--- src/rtl/exc_pkg.sv ---
// Shared constants, state encoding and helpers for the exception scheduler.
package exc_pkg;

  localparam logic [4:0]  EXC_NONE = 5'h10;
  localparam logic [4:0]  EXC_ERET = 5'h11;
  localparam logic [4:0]  EXC_INT  = 5'h00;
  localparam logic [31:0] EXC_VECTOR_DEFAULT = 32'hbfc00380;

  typedef enum logic [1:0] {
    IDLE,
    COMMIT,
    REDIRECT,
    DRAIN
  } state_t;

  // A delay-slot instruction restarts at its branch, one word earlier; wraps at 0.
  function automatic logic [31:0] epc_adjust(input logic [31:0] pc, input logic in_delay);
    return in_delay ? (pc - 32'd4) : pc;
  endfunction

endpackage

--- src/rtl/exc_sched_if.sv ---
// Pipeline-facing bundle of the exception scheduler: EX/CP0 inputs, CP0 commit, IF redirect.
interface exc_sched_if;

  logic [1:0]  ex_valid;
  logic [9:0]  ex_exc_code;
  logic [63:0] ex_pc;
  logic [1:0]  ex_in_delay;
  logic        int_req;
  logic [31:0] epc;
  logic        commit_valid;
  logic [4:0]  commit_code;
  logic [31:0] commit_epc;
  logic        commit_in_delay;
  logic        commit_slot;
  logic        flush_all;
  logic        stall_all;
  logic        redirect_valid;
  logic [31:0] redirect_addr;
  logic        if_redirect_ready;
  logic        busy;

  // The pipeline side drives events and the IF ready.
  modport master (
    output ex_valid, ex_exc_code, ex_pc, ex_in_delay, int_req, epc, if_redirect_ready,
    input  commit_valid, commit_code, commit_epc, commit_in_delay, commit_slot,
    input  flush_all, stall_all, redirect_valid, redirect_addr, busy
  );

  modport slave (
    input  ex_valid, ex_exc_code, ex_pc, ex_in_delay, int_req, epc, if_redirect_ready,
    output commit_valid, commit_code, commit_epc, commit_in_delay, commit_slot,
    output flush_all, stall_all, redirect_valid, redirect_addr, busy
  );

endinterface

--- src/rtl/exc_prio_sel.sv ---
// Combinational winner selection: interrupt on slot0, then slot0 event, then slot1 event.
module exc_prio_sel
  import exc_pkg::*;
(
  input  logic [1:0]  ex_valid,
  input  logic [9:0]  ex_exc_code,
  input  logic [63:0] ex_pc,
  input  logic [1:0]  ex_in_delay,
  input  logic        int_req,
  output logic        hit,
  output logic        slot,
  output logic [4:0]  code,
  output logic [31:0] pc,
  output logic        in_delay,
  output logic        is_eret
);

  logic [4:0] code0;
  logic [4:0] code1;

  assign code0 = ex_exc_code[4:0];
  assign code1 = ex_exc_code[9:5];

  // Interrupts ride on the oldest valid instruction; slot1 only wins when slot0 is clean.
  always_comb begin
    hit      = 1'b0;
    slot     = 1'b0;
    code     = EXC_NONE;
    pc       = ex_pc[31:0];
    in_delay = ex_in_delay[0];
    is_eret  = 1'b0;
    if (int_req && ex_valid[0]) begin
      hit  = 1'b1;
      code = EXC_INT;
    end else if (ex_valid[0] && (code0 != EXC_NONE)) begin
      hit     = 1'b1;
      code    = code0;
      is_eret = (code0 == EXC_ERET);
    end else if (ex_valid[1] && (code1 != EXC_NONE)) begin
      hit      = 1'b1;
      slot     = 1'b1;
      code     = code1;
      pc       = ex_pc[63:32];
      in_delay = ex_in_delay[1];
      is_eret  = (code1 == EXC_ERET);
    end
  end

endmodule

--- src/rtl/exc_sched.sv ---
// Exception/interrupt scheduler: commit to CP0 with flush, redirect IF, then drain.
module exc_sched
  import exc_pkg::*;
#(
  parameter logic [31:0] EXC_VECTOR   = EXC_VECTOR_DEFAULT,
  parameter int unsigned DRAIN_CYCLES = 2
) (
  input logic         clk,
  input logic         rst_,
  exc_sched_if.slave  bus
);

  localparam logic [3:0] DRAIN_INIT = 4'(DRAIN_CYCLES);

  state_t      state;
  state_t      state_next;
  logic [3:0]  cnt;
  logic [3:0]  cnt_next;
  logic        capture;
  logic        sel_hit;
  logic        sel_slot;
  logic [4:0]  sel_code;
  logic [31:0] sel_pc;
  logic        sel_in_delay;
  logic        sel_is_eret;

  exc_prio_sel u_prio (
    .ex_valid    (bus.ex_valid),
    .ex_exc_code (bus.ex_exc_code),
    .ex_pc       (bus.ex_pc),
    .ex_in_delay (bus.ex_in_delay),
    .int_req     (bus.int_req),
    .hit         (sel_hit),
    .slot        (sel_slot),
    .code        (sel_code),
    .pc          (sel_pc),
    .in_delay    (sel_in_delay),
    .is_eret     (sel_is_eret)
  );

  always_comb begin
    state_next = state;
    cnt_next   = cnt;
    capture    = 1'b0;
    case (state)
      IDLE: begin
        if (sel_hit) begin
          state_next = COMMIT;
          capture    = 1'b1;
        end
      end
      COMMIT: state_next = REDIRECT;
      REDIRECT: begin
        if (bus.if_redirect_ready) begin
          if (DRAIN_INIT == 4'd0) begin
            state_next = IDLE;
          end else begin
            state_next = DRAIN;
            cnt_next   = DRAIN_INIT;
          end
        end
      end
      DRAIN: begin
        if (cnt <= 4'd1) state_next = IDLE;
        else             cnt_next   = cnt - 4'd1;
      end
      default: state_next = IDLE;
    endcase
  end

  // Outputs are decoded from the next state so every one of them leaves a flop.
  always_ff @(posedge clk or negedge rst_) begin
    if (!rst_) begin
      state               <= IDLE;
      cnt                 <= 4'd0;
      bus.commit_valid    <= 1'b0;
      bus.flush_all       <= 1'b0;
      bus.stall_all       <= 1'b0;
      bus.redirect_valid  <= 1'b0;
      bus.busy            <= 1'b0;
      bus.commit_code     <= 5'd0;
      bus.commit_epc      <= 32'd0;
      bus.commit_in_delay <= 1'b0;
      bus.commit_slot     <= 1'b0;
      bus.redirect_addr   <= 32'd0;
    end else begin
      state              <= state_next;
      cnt                <= cnt_next;
      bus.commit_valid   <= (state_next == COMMIT);
      bus.flush_all      <= (state_next == COMMIT);
      bus.stall_all      <= (state_next != IDLE);
      bus.redirect_valid <= (state_next == REDIRECT);
      bus.busy           <= (state_next != IDLE);
      if (capture) begin
        bus.commit_code     <= sel_code;
        bus.commit_epc      <= epc_adjust(sel_pc, sel_in_delay);
        bus.commit_in_delay <= sel_in_delay;
        bus.commit_slot     <= sel_slot;
        bus.redirect_addr   <= sel_is_eret ? bus.epc : EXC_VECTOR;
      end
    end
  end

endmodule

--- src/flat_wrapper.sv ---
// flat-port wrapper written by rule: the top's interface ports become plain ports
module exc_sched_flat import exc_pkg::*;
#(
  parameter logic [31:0] EXC_VECTOR   = EXC_VECTOR_DEFAULT,
  parameter int unsigned DRAIN_CYCLES = 2
)
  (clk, rst_, bus_ex_valid, bus_ex_exc_code, bus_ex_pc, bus_ex_in_delay, bus_int_req, bus_epc, bus_if_redirect_ready, bus_commit_valid, bus_commit_code, bus_commit_epc, bus_commit_in_delay, bus_commit_slot, bus_flush_all, bus_stall_all, bus_redirect_valid, bus_redirect_addr, bus_busy);
  exc_sched_if bus_i ();
  input logic clk;
  input logic rst_;
  input wire logic [$bits(bus_i.ex_valid)-1:0] bus_ex_valid;
  input wire logic [$bits(bus_i.ex_exc_code)-1:0] bus_ex_exc_code;
  input wire logic [$bits(bus_i.ex_pc)-1:0] bus_ex_pc;
  input wire logic [$bits(bus_i.ex_in_delay)-1:0] bus_ex_in_delay;
  input wire logic [$bits(bus_i.int_req)-1:0] bus_int_req;
  input wire logic [$bits(bus_i.epc)-1:0] bus_epc;
  input wire logic [$bits(bus_i.if_redirect_ready)-1:0] bus_if_redirect_ready;
  output wire logic [$bits(bus_i.commit_valid)-1:0] bus_commit_valid;
  output wire logic [$bits(bus_i.commit_code)-1:0] bus_commit_code;
  output wire logic [$bits(bus_i.commit_epc)-1:0] bus_commit_epc;
  output wire logic [$bits(bus_i.commit_in_delay)-1:0] bus_commit_in_delay;
  output wire logic [$bits(bus_i.commit_slot)-1:0] bus_commit_slot;
  output wire logic [$bits(bus_i.flush_all)-1:0] bus_flush_all;
  output wire logic [$bits(bus_i.stall_all)-1:0] bus_stall_all;
  output wire logic [$bits(bus_i.redirect_valid)-1:0] bus_redirect_valid;
  output wire logic [$bits(bus_i.redirect_addr)-1:0] bus_redirect_addr;
  output wire logic [$bits(bus_i.busy)-1:0] bus_busy;
  assign bus_i.ex_valid = bus_ex_valid;
  assign bus_i.ex_exc_code = bus_ex_exc_code;
  assign bus_i.ex_pc = bus_ex_pc;
  assign bus_i.ex_in_delay = bus_ex_in_delay;
  assign bus_i.int_req = bus_int_req;
  assign bus_i.epc = bus_epc;
  assign bus_i.if_redirect_ready = bus_if_redirect_ready;
  assign bus_commit_valid = bus_i.commit_valid;
  assign bus_commit_code = bus_i.commit_code;
  assign bus_commit_epc = bus_i.commit_epc;
  assign bus_commit_in_delay = bus_i.commit_in_delay;
  assign bus_commit_slot = bus_i.commit_slot;
  assign bus_flush_all = bus_i.flush_all;
  assign bus_stall_all = bus_i.stall_all;
  assign bus_redirect_valid = bus_i.redirect_valid;
  assign bus_redirect_addr = bus_i.redirect_addr;
  assign bus_busy = bus_i.busy;
  exc_sched #(.EXC_VECTOR(EXC_VECTOR), .DRAIN_CYCLES(DRAIN_CYCLES)) u_core (.clk(clk), .rst_(rst_), .bus(bus_i));
endmodule
--- config.mk ---
export PLATFORM = ihp-sg13g2
export DESIGN_NAME = exc_sched_flat
export DESIGN_NICKNAME = d
export VERILOG_FILES = /design/src/rtl/exc_pkg.sv /design/src/rtl/exc_sched_if.sv /design/src/rtl/exc_prio_sel.sv /design/src/rtl/exc_sched.sv /design/src/flat_wrapper.sv
export SDC_FILE = /design/constraint.sdc
export NUM_CORES = 1
export LEC_CHECK = 0
export ABC_AREA = 1
export BUFFER_PORTS_ARGS = -buffer_cell sg13g2_buf_2
export CAP_MARGIN = 30
export CELL_PAD_IN_SITES_DETAIL_PLACEMENT = 0
export CELL_PAD_IN_SITES_GLOBAL_PLACEMENT = 1
export CORE_MARGIN = 18
export CORE_UTILIZATION = 25
export DETAILED_ROUTE_END_ITERATION = 12
export PLACE_DENSITY = 0.61
export SLEW_MARGIN = 20
export SYNTH_ARGS = -nofsm -noshare
export SYNTH_HDL_FRONTEND = slang
export SYNTH_SLANG_ARGS = --single-unit
--- constraint.sdc ---
create_clock -name clk -period 1.9 [get_ports clk]
set_input_delay 0.19 -clock clk [delete_from_list [all_inputs] [get_ports clk]]
set_output_delay 0.19 -clock clk [all_outputs]
set_load 0.02 [all_outputs]
**After elaboration in Yosys (flattened, before gate mapping)**

Index checks and enable logic that the tools add are counted.
Widths: inputs -> output; s select.

- Logic and storage cells: 59
- Register bits: 80
- Bits of input ports: 114
- Output and inout bits: 76

- Mux-type cells: 28
- Add/subtract/negate cells: 2
- $lt $le $gt $ge: 1
- Eq/ne operators: 11
- Reductions and logical operators: 7

Operators with widths:

| kind | number |
|---|---|
| $mux 32 | 5 |
| $sub 32x3->32 const B | 1 |
| $mux 5 | 3 |
| $mux 1 | 13 |
| $eq 5x5->1 const B | 2 |
| $ne 5x5->1 const B | 2 |
| $mux 4 | 2 |
| $pmux 2 s4 | 1 |
| $pmux 4 s2 | 1 |
| $eq 2x2->1 const B | 3 |
| $mux 2 | 3 |
| $eq 2x1->1 const B | 2 |
| $le 4x1->1 const B | 1 |
| $ne 2x2->1 const B | 2 |
| $reduce_bool 2->1 | 2 |
| $sub 4x1->4 const B | 1 |
| $logic_and 1x1->1 | 3 |
| $reduce_and 3->1 | 1 |
| $logic_not 2->1 | 1 |

**Depth between registers and ports, before layout**

Gate-level depths: netlist of run 1.

- Depth after elaboration: 8
- Mapped depth: 20
- Mapped depth without buffers: 17

**Cells and area by module**

From an unflattened synthesis of run 1, not the netlist that was laid out.

- Cell total of the unflattened synthesis: 558
- Area total of the unflattened synthesis: 8,124.6 um2

By module, submodules not included:

| module | sequential area each (um2) | times used | cells an instance | area each (um2) |
|---|---|---|---|---|
| exc_sched | 3,919.1 | 1 | 406 | 6,714.8 |
| exc_prio_sel | 0.0 | 1 | 152 | 1,409.8 |

**Least setup slack after synthesis of run 1**

OpenSTA, ideal clock, no wires.

- Path kind: in2reg
- Start: input port bus_ex_exc_code[4]
- End: register u_core.bus.commit_epc[25] (netlist name)
- Cell stages on the path: 17
- Arrival: 1.523 ns
- Setup slack: 0.259 ns
- Library setup time: 0.117 ns
- Cell sequence: inv_2 nor2_2 nand3_1 a21oi_2 nand2_2 buf_8 buf_8 nand2_1 o21ai_1 nor3_2 nand2b_1 nor3_2 buf_4 nand3_1 nand2_1 nand2_1 nand2_1

- Cells in the longest elaborated chain, start to end: 6

Ends and longest elaborated chain:

| what | RTL line | source |
|---|---|---|
| start: declaration | flat_wrapper.sv:12 | `input wire logic [$bits(bus_i.ex_exc_code)-1:0] bus_ex_exc_code;` |
| $ne 5x5->1 (*) | exc_prio_sel.sv:35 | `end else if (ex_valid[0] && (code0 != EXC_NONE)) begin` |
| $logic_and 1x1->1 (*) | exc_prio_sel.sv:35 |  |
| $mux 32 or $mux 1 (tied branches) | exc_prio_sel.sv:35 |  |
| $mux 32 or $mux 1 (tied branches) | exc_prio_sel.sv:32 | `if (int_req && ex_valid[0]) begin` |
| $sub 32x3->32 or $mux 1 (tied branches) | exc_pkg.sv:18, exc_sched.sv:47 |  |
| $mux 32 or $mux 1 (tied branches) | exc_pkg.sv:18, exc_sched.sv:45 |  |

Mark *: on every way between the ends. The rest lies on a longest branch, timed or not.
A chain may end at the register's enable or synchronous reset.

**Final worst setup path of run 1**

- Start: input port bus_ex_exc_code[1]
- End: register u_core.bus.commit_epc[21] (netlist name)

- Cells in the longest elaborated chain, start to end: 6

Ends and longest elaborated chain:

| what | RTL line |
|---|---|
| $ne 5x5->1 (*) | exc_prio_sel.sv:35 |
| $logic_and 1x1->1 (*) | exc_prio_sel.sv:35 |
| $mux 32 or $mux 1 (tied branches) | exc_prio_sel.sv:35 |
| $mux 32 or $mux 1 (tied branches) | exc_prio_sel.sv:32 |
| $sub 32x3->32 or $mux 1 (tied branches) | exc_pkg.sv:18, exc_sched.sv:47 |
| $mux 32 or $mux 1 (tied branches) | exc_pkg.sv:18, exc_sched.sv:45 |

Marks and branches as above.

==> results of run 1 <==
area by class of cell:
cell class | instances | area share (%)
flip-flops and latches | 80 | 35.0
multi-input cells | 376 | 29.3
clock buffers | 17 | 6.68
inverters | 107 | 5.24
repair buffers | 304 | 23.9
state kept, by name (all words and copies together), names as in the netlist:
| name | count |
|---|---|
| u_core.bus.redirect_valid | 1 |
| u_core.bus.commit_epc | 32 |
| u_core.bus.stall_all | 1 |
| u_core.cnt | 4 |
| u_core.state | 2 |
| u_core.bus.commit_code | 5 |
| u_core.bus.redirect_addr | 32 |
| u_core.bus.commit_slot | 1 |
| u_core.bus.commit_in_delay | 1 |
| u_core.bus.commit_valid | 1 |
worst register-to-register path, stage by stage (launching register included):
cell	delay (ns)
dfrbpq_1	0.20
nor2_1	0.18
nand2_1	0.11
buf_2	0.13
buf_1	0.15
buf_1	0.16
buf_1	0.17
a21oi_1	0.10
a22oi_1	0.06
per-layer routing:
metal   global-route usage [%]  share of wire [%]
Metal4                       0               0.38
Metal3                    11.1                 50
Metal2                    14.2                 50
Metal5                       0                  0
cell usage in the layout, fill, tap and decap left out:
cell,n
dfrbpq_1,80
nand3_1,24
xnor2_1,1
a21oi_2,1
buf_8,6
nor3_2,3
inv_1,104
nand2b_1,28
nor2_2,7
buf_16,16
a22oi_1,24
buf_2,201
o21ai_1,47
nor3_1,6
nor2b_2,2
and2_1,6
nor2_1,44
buf_1,95
nand4_1,2
inv_2,3
nand2_1,123
nand2_2,5
nor2b_1,7
buf_4,3
xor2_1,3
nand3b_1,7
a21oi_1,30
a21o_1,6
power groups by stage:
stage	registers, mW	clock network [mW]	logic [mW]
2_1_floorplan	3.31	0	0.526
3_3_place_gp	3.09	0	1.48
3_5_place_dp	3.10	0	1.47
4_1_cts	3.09	1.85	1.47
5_1_grt	3.12	1.92	1.60
6_report	3.07	1.81	1.43
worst max path at each step:
stage	cells past startpoint	from	slack, ns	to
5_1_grt	19	bus_ex_exc_code[9]	0.12	u_core.bus.commit_epc[27]
2_1_floorplan	17	bus_ex_exc_code[4]	0.26	u_core.bus.commit_epc[25]
4_1_cts	18	bus_ex_exc_code[9]	0.33	u_core.bus.commit_epc[28]
3_3_place_gp	18	bus_ex_exc_code[4]	0.02	u_core.bus.commit_epc[23]
6_report	16	bus_ex_exc_code[1]	0.32	u_core.bus.commit_epc[21]
3_5_place_dp	19	bus_ex_exc_code[9]	0.009	u_core.bus.commit_epc[31]
cells by family (layout without fill, tap and decap cells):
family / Yosys count / after routing
simple gates: 264 / 264
buf+inv: 137 / 428
compound gates: 108 / 108
flops: 80 / 80
xor+xnor: 4 / 4
==> results.cfg, run 1 <==
[outcome]
outcome = complete, but fails checks
violations = fanout limit

[yosys]
synth-seq-area-share_pct = 48.3
synth.area.top_cells = dfrbpq_1 (48%), nand2_1 (11%), inv_1 (7.0%), o21ai_1 (5.3%), nor2_1 (3.9%)
synth-seq-cells = 80
synth-xor-area-share_pct = 0.716
yosysTopAreaCell = dfrbpq_1
synth_comb_area_leader = simple AND/OR/NAND/NOR gates
dominantRegCellSynth = dfrbpq_1
synthTopCellsByCount = nand2_1 (123), inv_1 (104), dfrbpq_1 (80)
yosys.area.top_type_share_pct = 48.3
yosys.area_share.simple_pct = 26.8
postSynthCellCount = 593
yosysWarnings = 1
synthMuxAreaShare_pct = 0
syn-cell-area_sq_mm = 0.00811
ys_types = 27
synth.most_common_cell = nand2_1
synth_fp_nets = 707
synth_compound_area_share_pct = 12.9
avgSynthCellArea_sq_um = 13.7

[cells_and_area]
drive_gt1_share_pct = 27.9
antenna_cells = 0
seq_area_sq_mm = 0.00392
areaGrowthSynthToFinish_pct = 38.3
postLayoutCellArea_sq_mm = 0.0112
fillers = 2159
multi_input_area_sq_mm = 0.00328
instances_no_fill = 884
final_nets = 1000
utilization_pct = 35.2

[critical_path]
worstPathCellList = buf_2 -> nor2_2 -> nand3_1 -> a21oi_2 -> nand2_2 -> buf_4 -> buf_8 -> buf_8 -> o21ai_1 -> nand2_1 -> buf_1 -> nor3_1 -> and2_1 -> buf_1 -> a21oi_1 -> a21oi_1
timing.rr.end = u_core.bus.commit_epc[0]
rrSetupSlack_ns = 0.52
critPathRequiredTime_ns = 2.07
cpMaxStageDelayCell = o21ai_1
worst-path-buf-inv = 6
reg2reg_depth = 8
crit_arrival_ns = 1.75
worst-setup-path-type = input pin to register
path_delay_family = simple AND/OR/NAND/NOR gates
rr_startpoint = u_core.state[0]
crit_path_start_kind = input pin
end_kind = register
crit_path_max_incr_delay_ns = 0.15
path_max_fanout = 7

[power]
power_frac_comb_pct = 22.7
p_int_mw = 4.75
clockPowerShare_pct = 28.6
power.total_mw = 6.31
leakagePower_nw = 1350
switchingPower_mw = 1.56
p_seq_share_pct = 48.7
cellPowerDensity_mw_per_mm2 = 563
vdd_drop_max_mv = 10.0
swShare_pct = 24.7

[die]
dieArea_sq_mm = 0.0467
ios = 190
dieHeight_um = 216
dieWidth_um = 216
initial_core_util_pct = 25.4
well_tap_count = 0
rows = 47
coreArea_sq_mm = 0.0319

[timing]
finClkSkew_ns = 0.00143
worst-slew-pin-transition_ns = 0.232
fmax_mhz = 633
hold_ws_ns = 0.0615
slew_headroom_pct = 90.8
drv_fanout = 1
finalHoldViolCount = 0
fin_crit_ns = 1.58
rsz0062_at_grt = no
layout_setup_ws_ns = 0.320
fin_crit_sh_pct = 83.2
fin_setup_tns_ns = 0
drv_slew = 0
setup_viol = 0

[clocking]
post-cts-setup-buffers = 0
clkSinkCount = 80
clk_latency_ns = 0.29
numCtsBuffers = 17
cts-root-buf = buf_8
hold_buffers = 0
cts_buffer_depth = 2
path_clk_slew_ns = 0.03
post_cts_resized = 0
cts-htree-levels = 4
cts_tree = done

[detailed_routing]
via_count = 4583
wl_mm = 21.9
wl_per_cell_um = 24.7
wl_metal2_mm = 10.9
viasPerCell = 5.18
final_antenna_net_count = 0
wl_metal3_mm = 10.9
drcViolationCount = 0
wl_metal4_um = 84
firstDrtPassIters = 4
drt_iter0_markers = 191

[worst_hold_path]
holdCritPathClass = input pin to register
hold_end = u_core.bus.redirect_addr[9]
min_from = bus_epc[9]
hold_path_depth = 3

[place]
hpwl_mm = 18.4
placed_area_sq_mm = 0.0105
place_congestion = 0.557
io_buffer_count = 189
dp_cells = 867
post-place-ws_ns = 0.00905

[grt]
overflow = 0
grt_pass1_vias = 4971
grt_pass1_wl_mm = 32.9
grt_max_degree = 17
grt_usage_pct = 6.23
antenna_found_initial = 0

[flow_run]
drv_cap = 0
(Power assumes the default switching activity.)
==> run 2, diff against run 1 <==
--- a/config.mk
+++ b/config.mk
@@ -5,7 +5,7 @@
 export SDC_FILE = /design/constraint.sdc
 export NUM_CORES = 1
 export LEC_CHECK = 0
-export ABC_AREA = 1
+export ABC_AREA = 0
 export BUFFER_PORTS_ARGS = -buffer_cell sg13g2_buf_2
 export CAP_MARGIN = 30
 export CELL_PAD_IN_SITES_DETAIL_PLACEMENT = 0
@@ -13,7 +13,7 @@
 export CORE_MARGIN = 18
 export CORE_UTILIZATION = 25
 export DETAILED_ROUTE_END_ITERATION = 12
-export PLACE_DENSITY = 0.61
+export PLACE_DENSITY = 0.62
 export SLEW_MARGIN = 20
 export SYNTH_ARGS = -nofsm -noshare
 export SYNTH_HDL_FRONTEND = slang
==> constraint.sdc (replaced) <==
create_clock -name clk -period 1.4 [get_ports clk]
set_input_delay 0.14 -clock clk [delete_from_list [all_inputs] [get_ports clk]]
set_output_delay 0.14 -clock clk [all_outputs]
set_load 0.02 [all_outputs]
==> run 2 against run 1 <==
  * The run still ends with fanout limit unresolved
  * Wire length grew 12%
  * Global-route usage grew 0.66 points
  * Non-clock buffer count grew 37
  * Critical path type is now register to register
  * Register-to-register slack lost 0.35 ns
  * Worst setup slack lost 0.15 ns
  * Power grew 53%
  * Critical path depth shrank 9
  * Sequential power grew 50%
==> results.cfg, run 2 <==
[outcome]
outcome = complete, but fails checks
violations = fanout limit

[clocking]
cts-root-buf = buf_8
clk_latency_ns = 0.30
clkSinkCount = 80
post_cts_resized = 0
post-cts-setup-buffers = 0
cts_buffer_depth = 2
path_clk_slew_ns = 0.03
cts-htree-levels = 4
cts_tree = done
numCtsBuffers = 17

[power]
leakagePower_nw = 1330
cellPowerDensity_mw_per_mm2 = 802
vdd_drop_max_mv = 15.4

[yosys]
synth_fp_nets = 642
synth.area.top_cells = dfrbpq_1 (47%), a22oi_1 (5.2%), mux2_1 (4.4%), o21ai_1 (4.3%), inv_1 (4.1%)
syn-cell-area_sq_mm = 0.00827
synth-seq-area-share_pct = 47.4
yosysWarnings = 1
yosysTopAreaCell = dfrbpq_1
synth.most_common_cell = dfrbpq_1
synthTopCellsByCount = dfrbpq_1 (80), inv_1 (62), nand2_1 (41)
postSynthCellCount = 528
yosys.area.top_type_share_pct = 47.4
ys_types = 31
dominantRegCellSynth = dfrbpq_1
synth-seq-cells = 80
avgSynthCellArea_sq_um = 15.7

[timing]
rsz0062_at_grt = no
finalHoldViolCount = 0
hold_ws_ns = 0.0251
setup_viol = 0
finClkSkew_ns = 0.00563
drv_slew = 0
slew_headroom_pct = 89.0
drv_fanout = 1
fmax_mhz = 814
fin_crit_sh_pct = 87.7
fin_crit_ns = 1.23
worst-slew-pin-transition_ns = 0.275

[cells_and_area]
final_cell_mix = buf_2 (211), buf_1 (92), dfrbpq_1 (80), inv_1 (62), nand2_1 (41)
drive_gt1_share_pct = 29.7
antenna_cells = 0
areaGrowthSynthToFinish_pct = 45.5
postLayoutCellArea_sq_mm = 0.0120
final_nets = 970
layout_commonest_cell = buf_2
reg_top3 = u_core.bus.commit_epc x32, u_core.bus.redirect_addr x32, u_core.bus.commit_code x5

[critical_path]
critPathRequiredTime_ns = 1.58
crit_arrival_ns = 1.41
path_max_fanout = 8
crit_path_start_kind = register
worst-setup-path-type = register to register
end_kind = register
reg2reg_depth = 7

[die]
dieArea_sq_mm = 0.0475
initial_core_util_pct = 25.7
dieWidth_um = 218
well_tap_count = 0
dieHeight_um = 218
ios = 190
rows = 47
coreArea_sq_mm = 0.0322

[flow_run]
drv_cap = 0

[place]
hpwl_mm = 20.3
place_congestion = 0.568
io_buffer_count = 189
placed_area_sq_mm = 0.0110

[detailed_routing]
final_antenna_net_count = 0
drcViolationCount = 0
wl_per_cell_um = 28.7
drt_iter0_markers = 156
wl_metal3_mm = 12.6
viasPerCell = 5.60
wl_metal2_mm = 11.5
wl_mm = 24.5
via_count = 4779
highest_layer = Metal4
firstDrtPassIters = 4
wl_metal4_um = 383

[grt]
grt_usage_pct = 6.89
grt_pass1_vias = 5150
grt_pass1_wl_mm = 36.4
antenna_found_initial = 0
grt_max_degree = 17
overflow = 0

[worst_hold_path]
hold_path_depth = 3
holdCritPathClass = input pin to register
[run 2: cell types whose count changed in the layout (fill, tap and decap cells not counted), moves of 17 or more]
| cell | change |
|---|---|
| nand2_1 | -82 |
| dlygate4sd3_1 | +19 |
| nand2b_1 | -21 |
| inv_1 | -42 |
| nor3_1 | +17 |
| mux2_1 | +20 |
[run 2: layer usage]
metal / up-vias / track usage, %
Metal1: 2530 / -
Metal2: 2173 / 15.3
Metal3: 76 / 12.5
Metal4: 0 / 0
Metal5: - / 0
[run 2: area by class of cell]
class | count | area (sq um)
timing repair buffer | 341 | 3310
fill | 2125 | 20200
clock buffer | 17 | 749
sequential | 80 | 3920
inverter | 62 | 337
multi-input combinational | 354 | 3720
[run 2: per-stage QoR]
stage                     setup slack, ns  power, mW  std cells  setup TNS [ns]  util (%)
after floorplan                    0.0542       5.89        528               0         -
after global placement            -0.0987       7.19        817           -3.39      34.0
after detailed placement           -0.152       7.20        818           -4.42      34.1
after CTS                           0.141       9.76        854               0      37.3
after global routing               0.0606       10.1        854               0      37.3
final                               0.172       9.66        854               0      37.3
[run 2: timing repair]
item	CTS	global route
endpoints found under the setup margin	0	0
hold endpoints to repair	19	0
hold buffers	19	0
[run 2: path summary, 6_finish.rpt]
kind | startpoint | end | slack [ns]
min reg2reg | u_core.cnt[3] | u_core.cnt[3] | 0.27
min | bus_epc[11] | u_core.bus.redirect_addr[11] | 0.03
max | u_core.state[0] | u_core.bus.redirect_addr[17] | 0.17
max in group asynchronous | rst_ | u_core.bus.commit_epc[28] | 0.71
min in group asynchronous | rst_ | u_core.bus.commit_epc[8] | 0.15
max reg2reg | u_core.state[0] | u_core.bus.redirect_addr[17] | 0.17
[run 2: cells by family after synthesis]
family,Yosys count,share of synthesized area (%)
DFF,80,47.4
AOI/OAI and AO/OA,113,13.7
and+or+nand+nor,188,21.1
xor gates and xnor gates,33,5.79
muxes,20,4.39
buffers and inverters,94,7.64
[run 2: where the power goes]
| part | internal [mW] | switching, mW | total (mW) |
|---|---|---|---|
| sequential | 4.32 | 0.304 | 4.62 |
| clock | 1.71 | 0.782 | 2.49 |
| combinational | 1.13 | 1.41 | 2.54 |
[run 2: worst max-delay path: stages (launching register included)]
cell and delay (ns):
dfrbpq_1 0.18, or2_1 0.13, a21o_1 0.14, buf_2 0.11, nor3_2 0.24, buf_2 0.20
a22oi_1 0.08, inv_1 0.03
==> run 3, diff against run 2 <==
--- a/config.mk
+++ b/config.mk
@@ -12,6 +12,7 @@
 export CELL_PAD_IN_SITES_GLOBAL_PLACEMENT = 1
 export CORE_MARGIN = 18
 export CORE_UTILIZATION = 25
+export CTS_BUF_LIST = sg13g2_buf_8
 export DETAILED_ROUTE_END_ITERATION = 12
 export PLACE_DENSITY = 0.62
 export SLEW_MARGIN = 20
==> run 3 against run 2 <==
  * The run still ends with fanout limit unresolved
  * Clock-buffer cell count unchanged
  * Cell count shrank 2.2%
  * Power decreased by 11%
  * Global-route usage decreased by 0.079 points
  * Critical path depth increased by 1
  * First-iteration DRC count grew 15%
  * Via count is 2.9% lower
  * Wire length down 1.3%
  * Sequential share of layout area increased by 1.9 points
  * Non-clock buffer count shrank 19
  * Design area shrank 5.5%
  * Worst setup slack lost 0.052 ns
  * Highest routed layer unchanged
==> results.cfg, run 3 (same netlist as run 2, synthesis figures left out) <==
[timing]
fin_crit_sh_pct = 91.4
hold_ws_ns = 0.0701
worst-slew-pin-transition_ns = 0.276
drv_fanout = 1
drv_slew = 0
slew_headroom_pct = 89.0
fin_setup_tns_ns = 0
setup_viol = 0
fmax_mhz = 781
finClkSkew_ns = 0.0114
fin_crit_ns = 1.28
rsz0062_at_grt = no
finalHoldViolCount = 0

[die]
dieWidth_um = 218
ios = 190
dieArea_sq_mm = 0.0475
well_tap_count = 0
initial_core_util_pct = 25.7
coreArea_sq_mm = 0.0322
rows = 47
dieHeight_um = 218

[clocking]
post-cts-setup-buffers = 0
numCtsBuffers = 17
cts_buffer_depth = 2
cts-htree-levels = 4
clk_latency_ns = 0.24
post_cts_resized = 0
path_clk_slew_ns = 0.03
cts_tree = done
hold_buffers = 0
cts-root-buf = buf_8
clkSinkCount = 80

[critical_path]
crit_path_start_kind = input pin
path_max_fanout = 5
worst-setup-path-type = input pin to register
timing.rr.end = u_core.bus.redirect_addr[30]
critPathRequiredTime_ns = 1.51
end_kind = register
crit_path_max_incr_delay_ns = 0.25
rr_startpoint = u_core.state[0]
crit_start = bus_ex_exc_code[1]
cpMaxStageDelayCell = or4_1
reg2reg_depth = 7
worstPathCellList = buf_2 -> or4_1 -> o21ai_1 -> and3_1 -> buf_2 -> mux2_1 -> xor2_1 -> o21ai_1
endpoint = u_core.bus.commit_epc[17]
rrSetupSlack_ns = 0.18
crit_arrival_ns = 1.39

[cells_and_area]
layout_commonest_cell = buf_2
fillers = 2181
final_cell_mix = buf_2 (211), buf_1 (92), dfrbpq_1 (80), inv_1 (62), nand2_1 (41)
areaGrowthSynthToFinish_pct = 37.6
drive_gt1_share_pct = 30.4
reg_top3 = u_core.bus.commit_epc x32, u_core.bus.redirect_addr x32, u_core.bus.commit_code x5
final_nets = 951
antenna_cells = 0

[power]
power_frac_comb_pct = 28.9
cellPowerDensity_mw_per_mm2 = 759
switchingPower_mw = 2.34
p_int_mw = 6.30
leakagePower_nw = 1350
vdd_drop_max_mv = 10.5
clockPowerShare_pct = 17.6
p_seq_share_pct = 53.5
swShare_pct = 27.1

[place]
place_congestion = 0.568
hpwl_mm = 20.3
io_buffer_count = 189

[detailed_routing]
viasPerCell = 5.56
drcViolationCount = 0
via_count = 4641
final_antenna_net_count = 0
wl_per_cell_um = 28.9
drt_iter0_markers = 179
wl_mm = 24.2
firstDrtPassIters = 4

[grt]
grt_pass1_vias = 5094
grt_usage_pct = 6.81
antenna_found_initial = 0
grt_max_degree = 17
grt_pass1_wl_mm = 36.0
overflow = 0

[outcome]
violations = fanout limit
outcome = complete, but fails checks

[flow_run]
drv_cap = 0

[worst_hold_path]
hold_path_depth = 3
holdCritPathClass = input pin to register
## run 3: cell types whose count changed in the layout (fill, tap and decap cells not counted)
| cell | change |
|---|---|
| buf_16 | -16 |
| buf_8 | +16 |
| dlygate4sd3_1 | -19 |
## run 3: routing by layer
layer / up-vias / part of all wire, % / global-route usage [%] / wire, um
Metal5: - / 0 / 0 / 0
Metal4: 0 / 0.94 / 0 / 228
Metal3: 45 / 52 / 12.5 / 12600
Metal2: 2105 / 47 / 14.9 / 11400
Metal1: 2491 / - / - / -
## run 3: final cells by class
| type | instances | area, sq um | share of cell area (%) |
|---|---|---|---|
| clock buffer | 17 | 401 | 3.52 |
| inverter | 62 | 337 | 2.97 |
| multi-input combinational | 354 | 3720 | 32.7 |
| sequential | 80 | 3920 | 34.4 |
| timing repair buffer | 322 | 3000 | 26.4 |
## run 3: worst min-delay path by stage
stage                  startpoint                      endpoint  slack, ns
CTS                    bus_epc[9]   u_core.bus.redirect_addr[9]       0.05
global route          bus_epc[24]  u_core.bus.redirect_addr[24]       0.03
detailed placement  u_core.cnt[3]                 u_core.cnt[3]       0.26
finish                bus_epc[22]  u_core.bus.redirect_addr[22]       0.07
floorplan                    rst_     u_core.bus.commit_code[0]       0.24
global placement    u_core.cnt[3]                 u_core.cnt[3]       0.27
## run 3: stage by stage
stage                     util, %  worst slack [ns]  power (mW)  area (sq um)  instances
final                        35.3             0.120        8.64         11400        835
after global routing         35.3           0.00904        9.09         11400        835
after CTS                    35.3            0.0991        8.75         11400        835
after detailed placement     34.1            -0.152        7.20         11000        818
after global placement       34.0           -0.0987        7.19         11000        817
after floorplan                 -            0.0542        5.89          8270        528
## run 3: power by group through the flow
stage | clock, mW | sequential (mW) | combinational (mW)
after CTS | 1.57 | 4.63 | 2.55
after detailed placement | 0 | 4.65 | 2.55
after global routing | 1.64 | 4.70 | 2.75
after floorplan | 0 | 5.07 | 0.816
after global placement | 0 | 4.65 | 2.54
final | 1.52 | 4.62 | 2.50
## run 3: critical path, delay by kind of cell
kind,cells,cell delay [ns]
AO/OA/AOI/OAI,2,0.26
buffers and inverters,2,0.21
multiplexers,1,0.18
XOR/XNOR,1,0.11
AND/OR/NAND/NOR,2,0.48
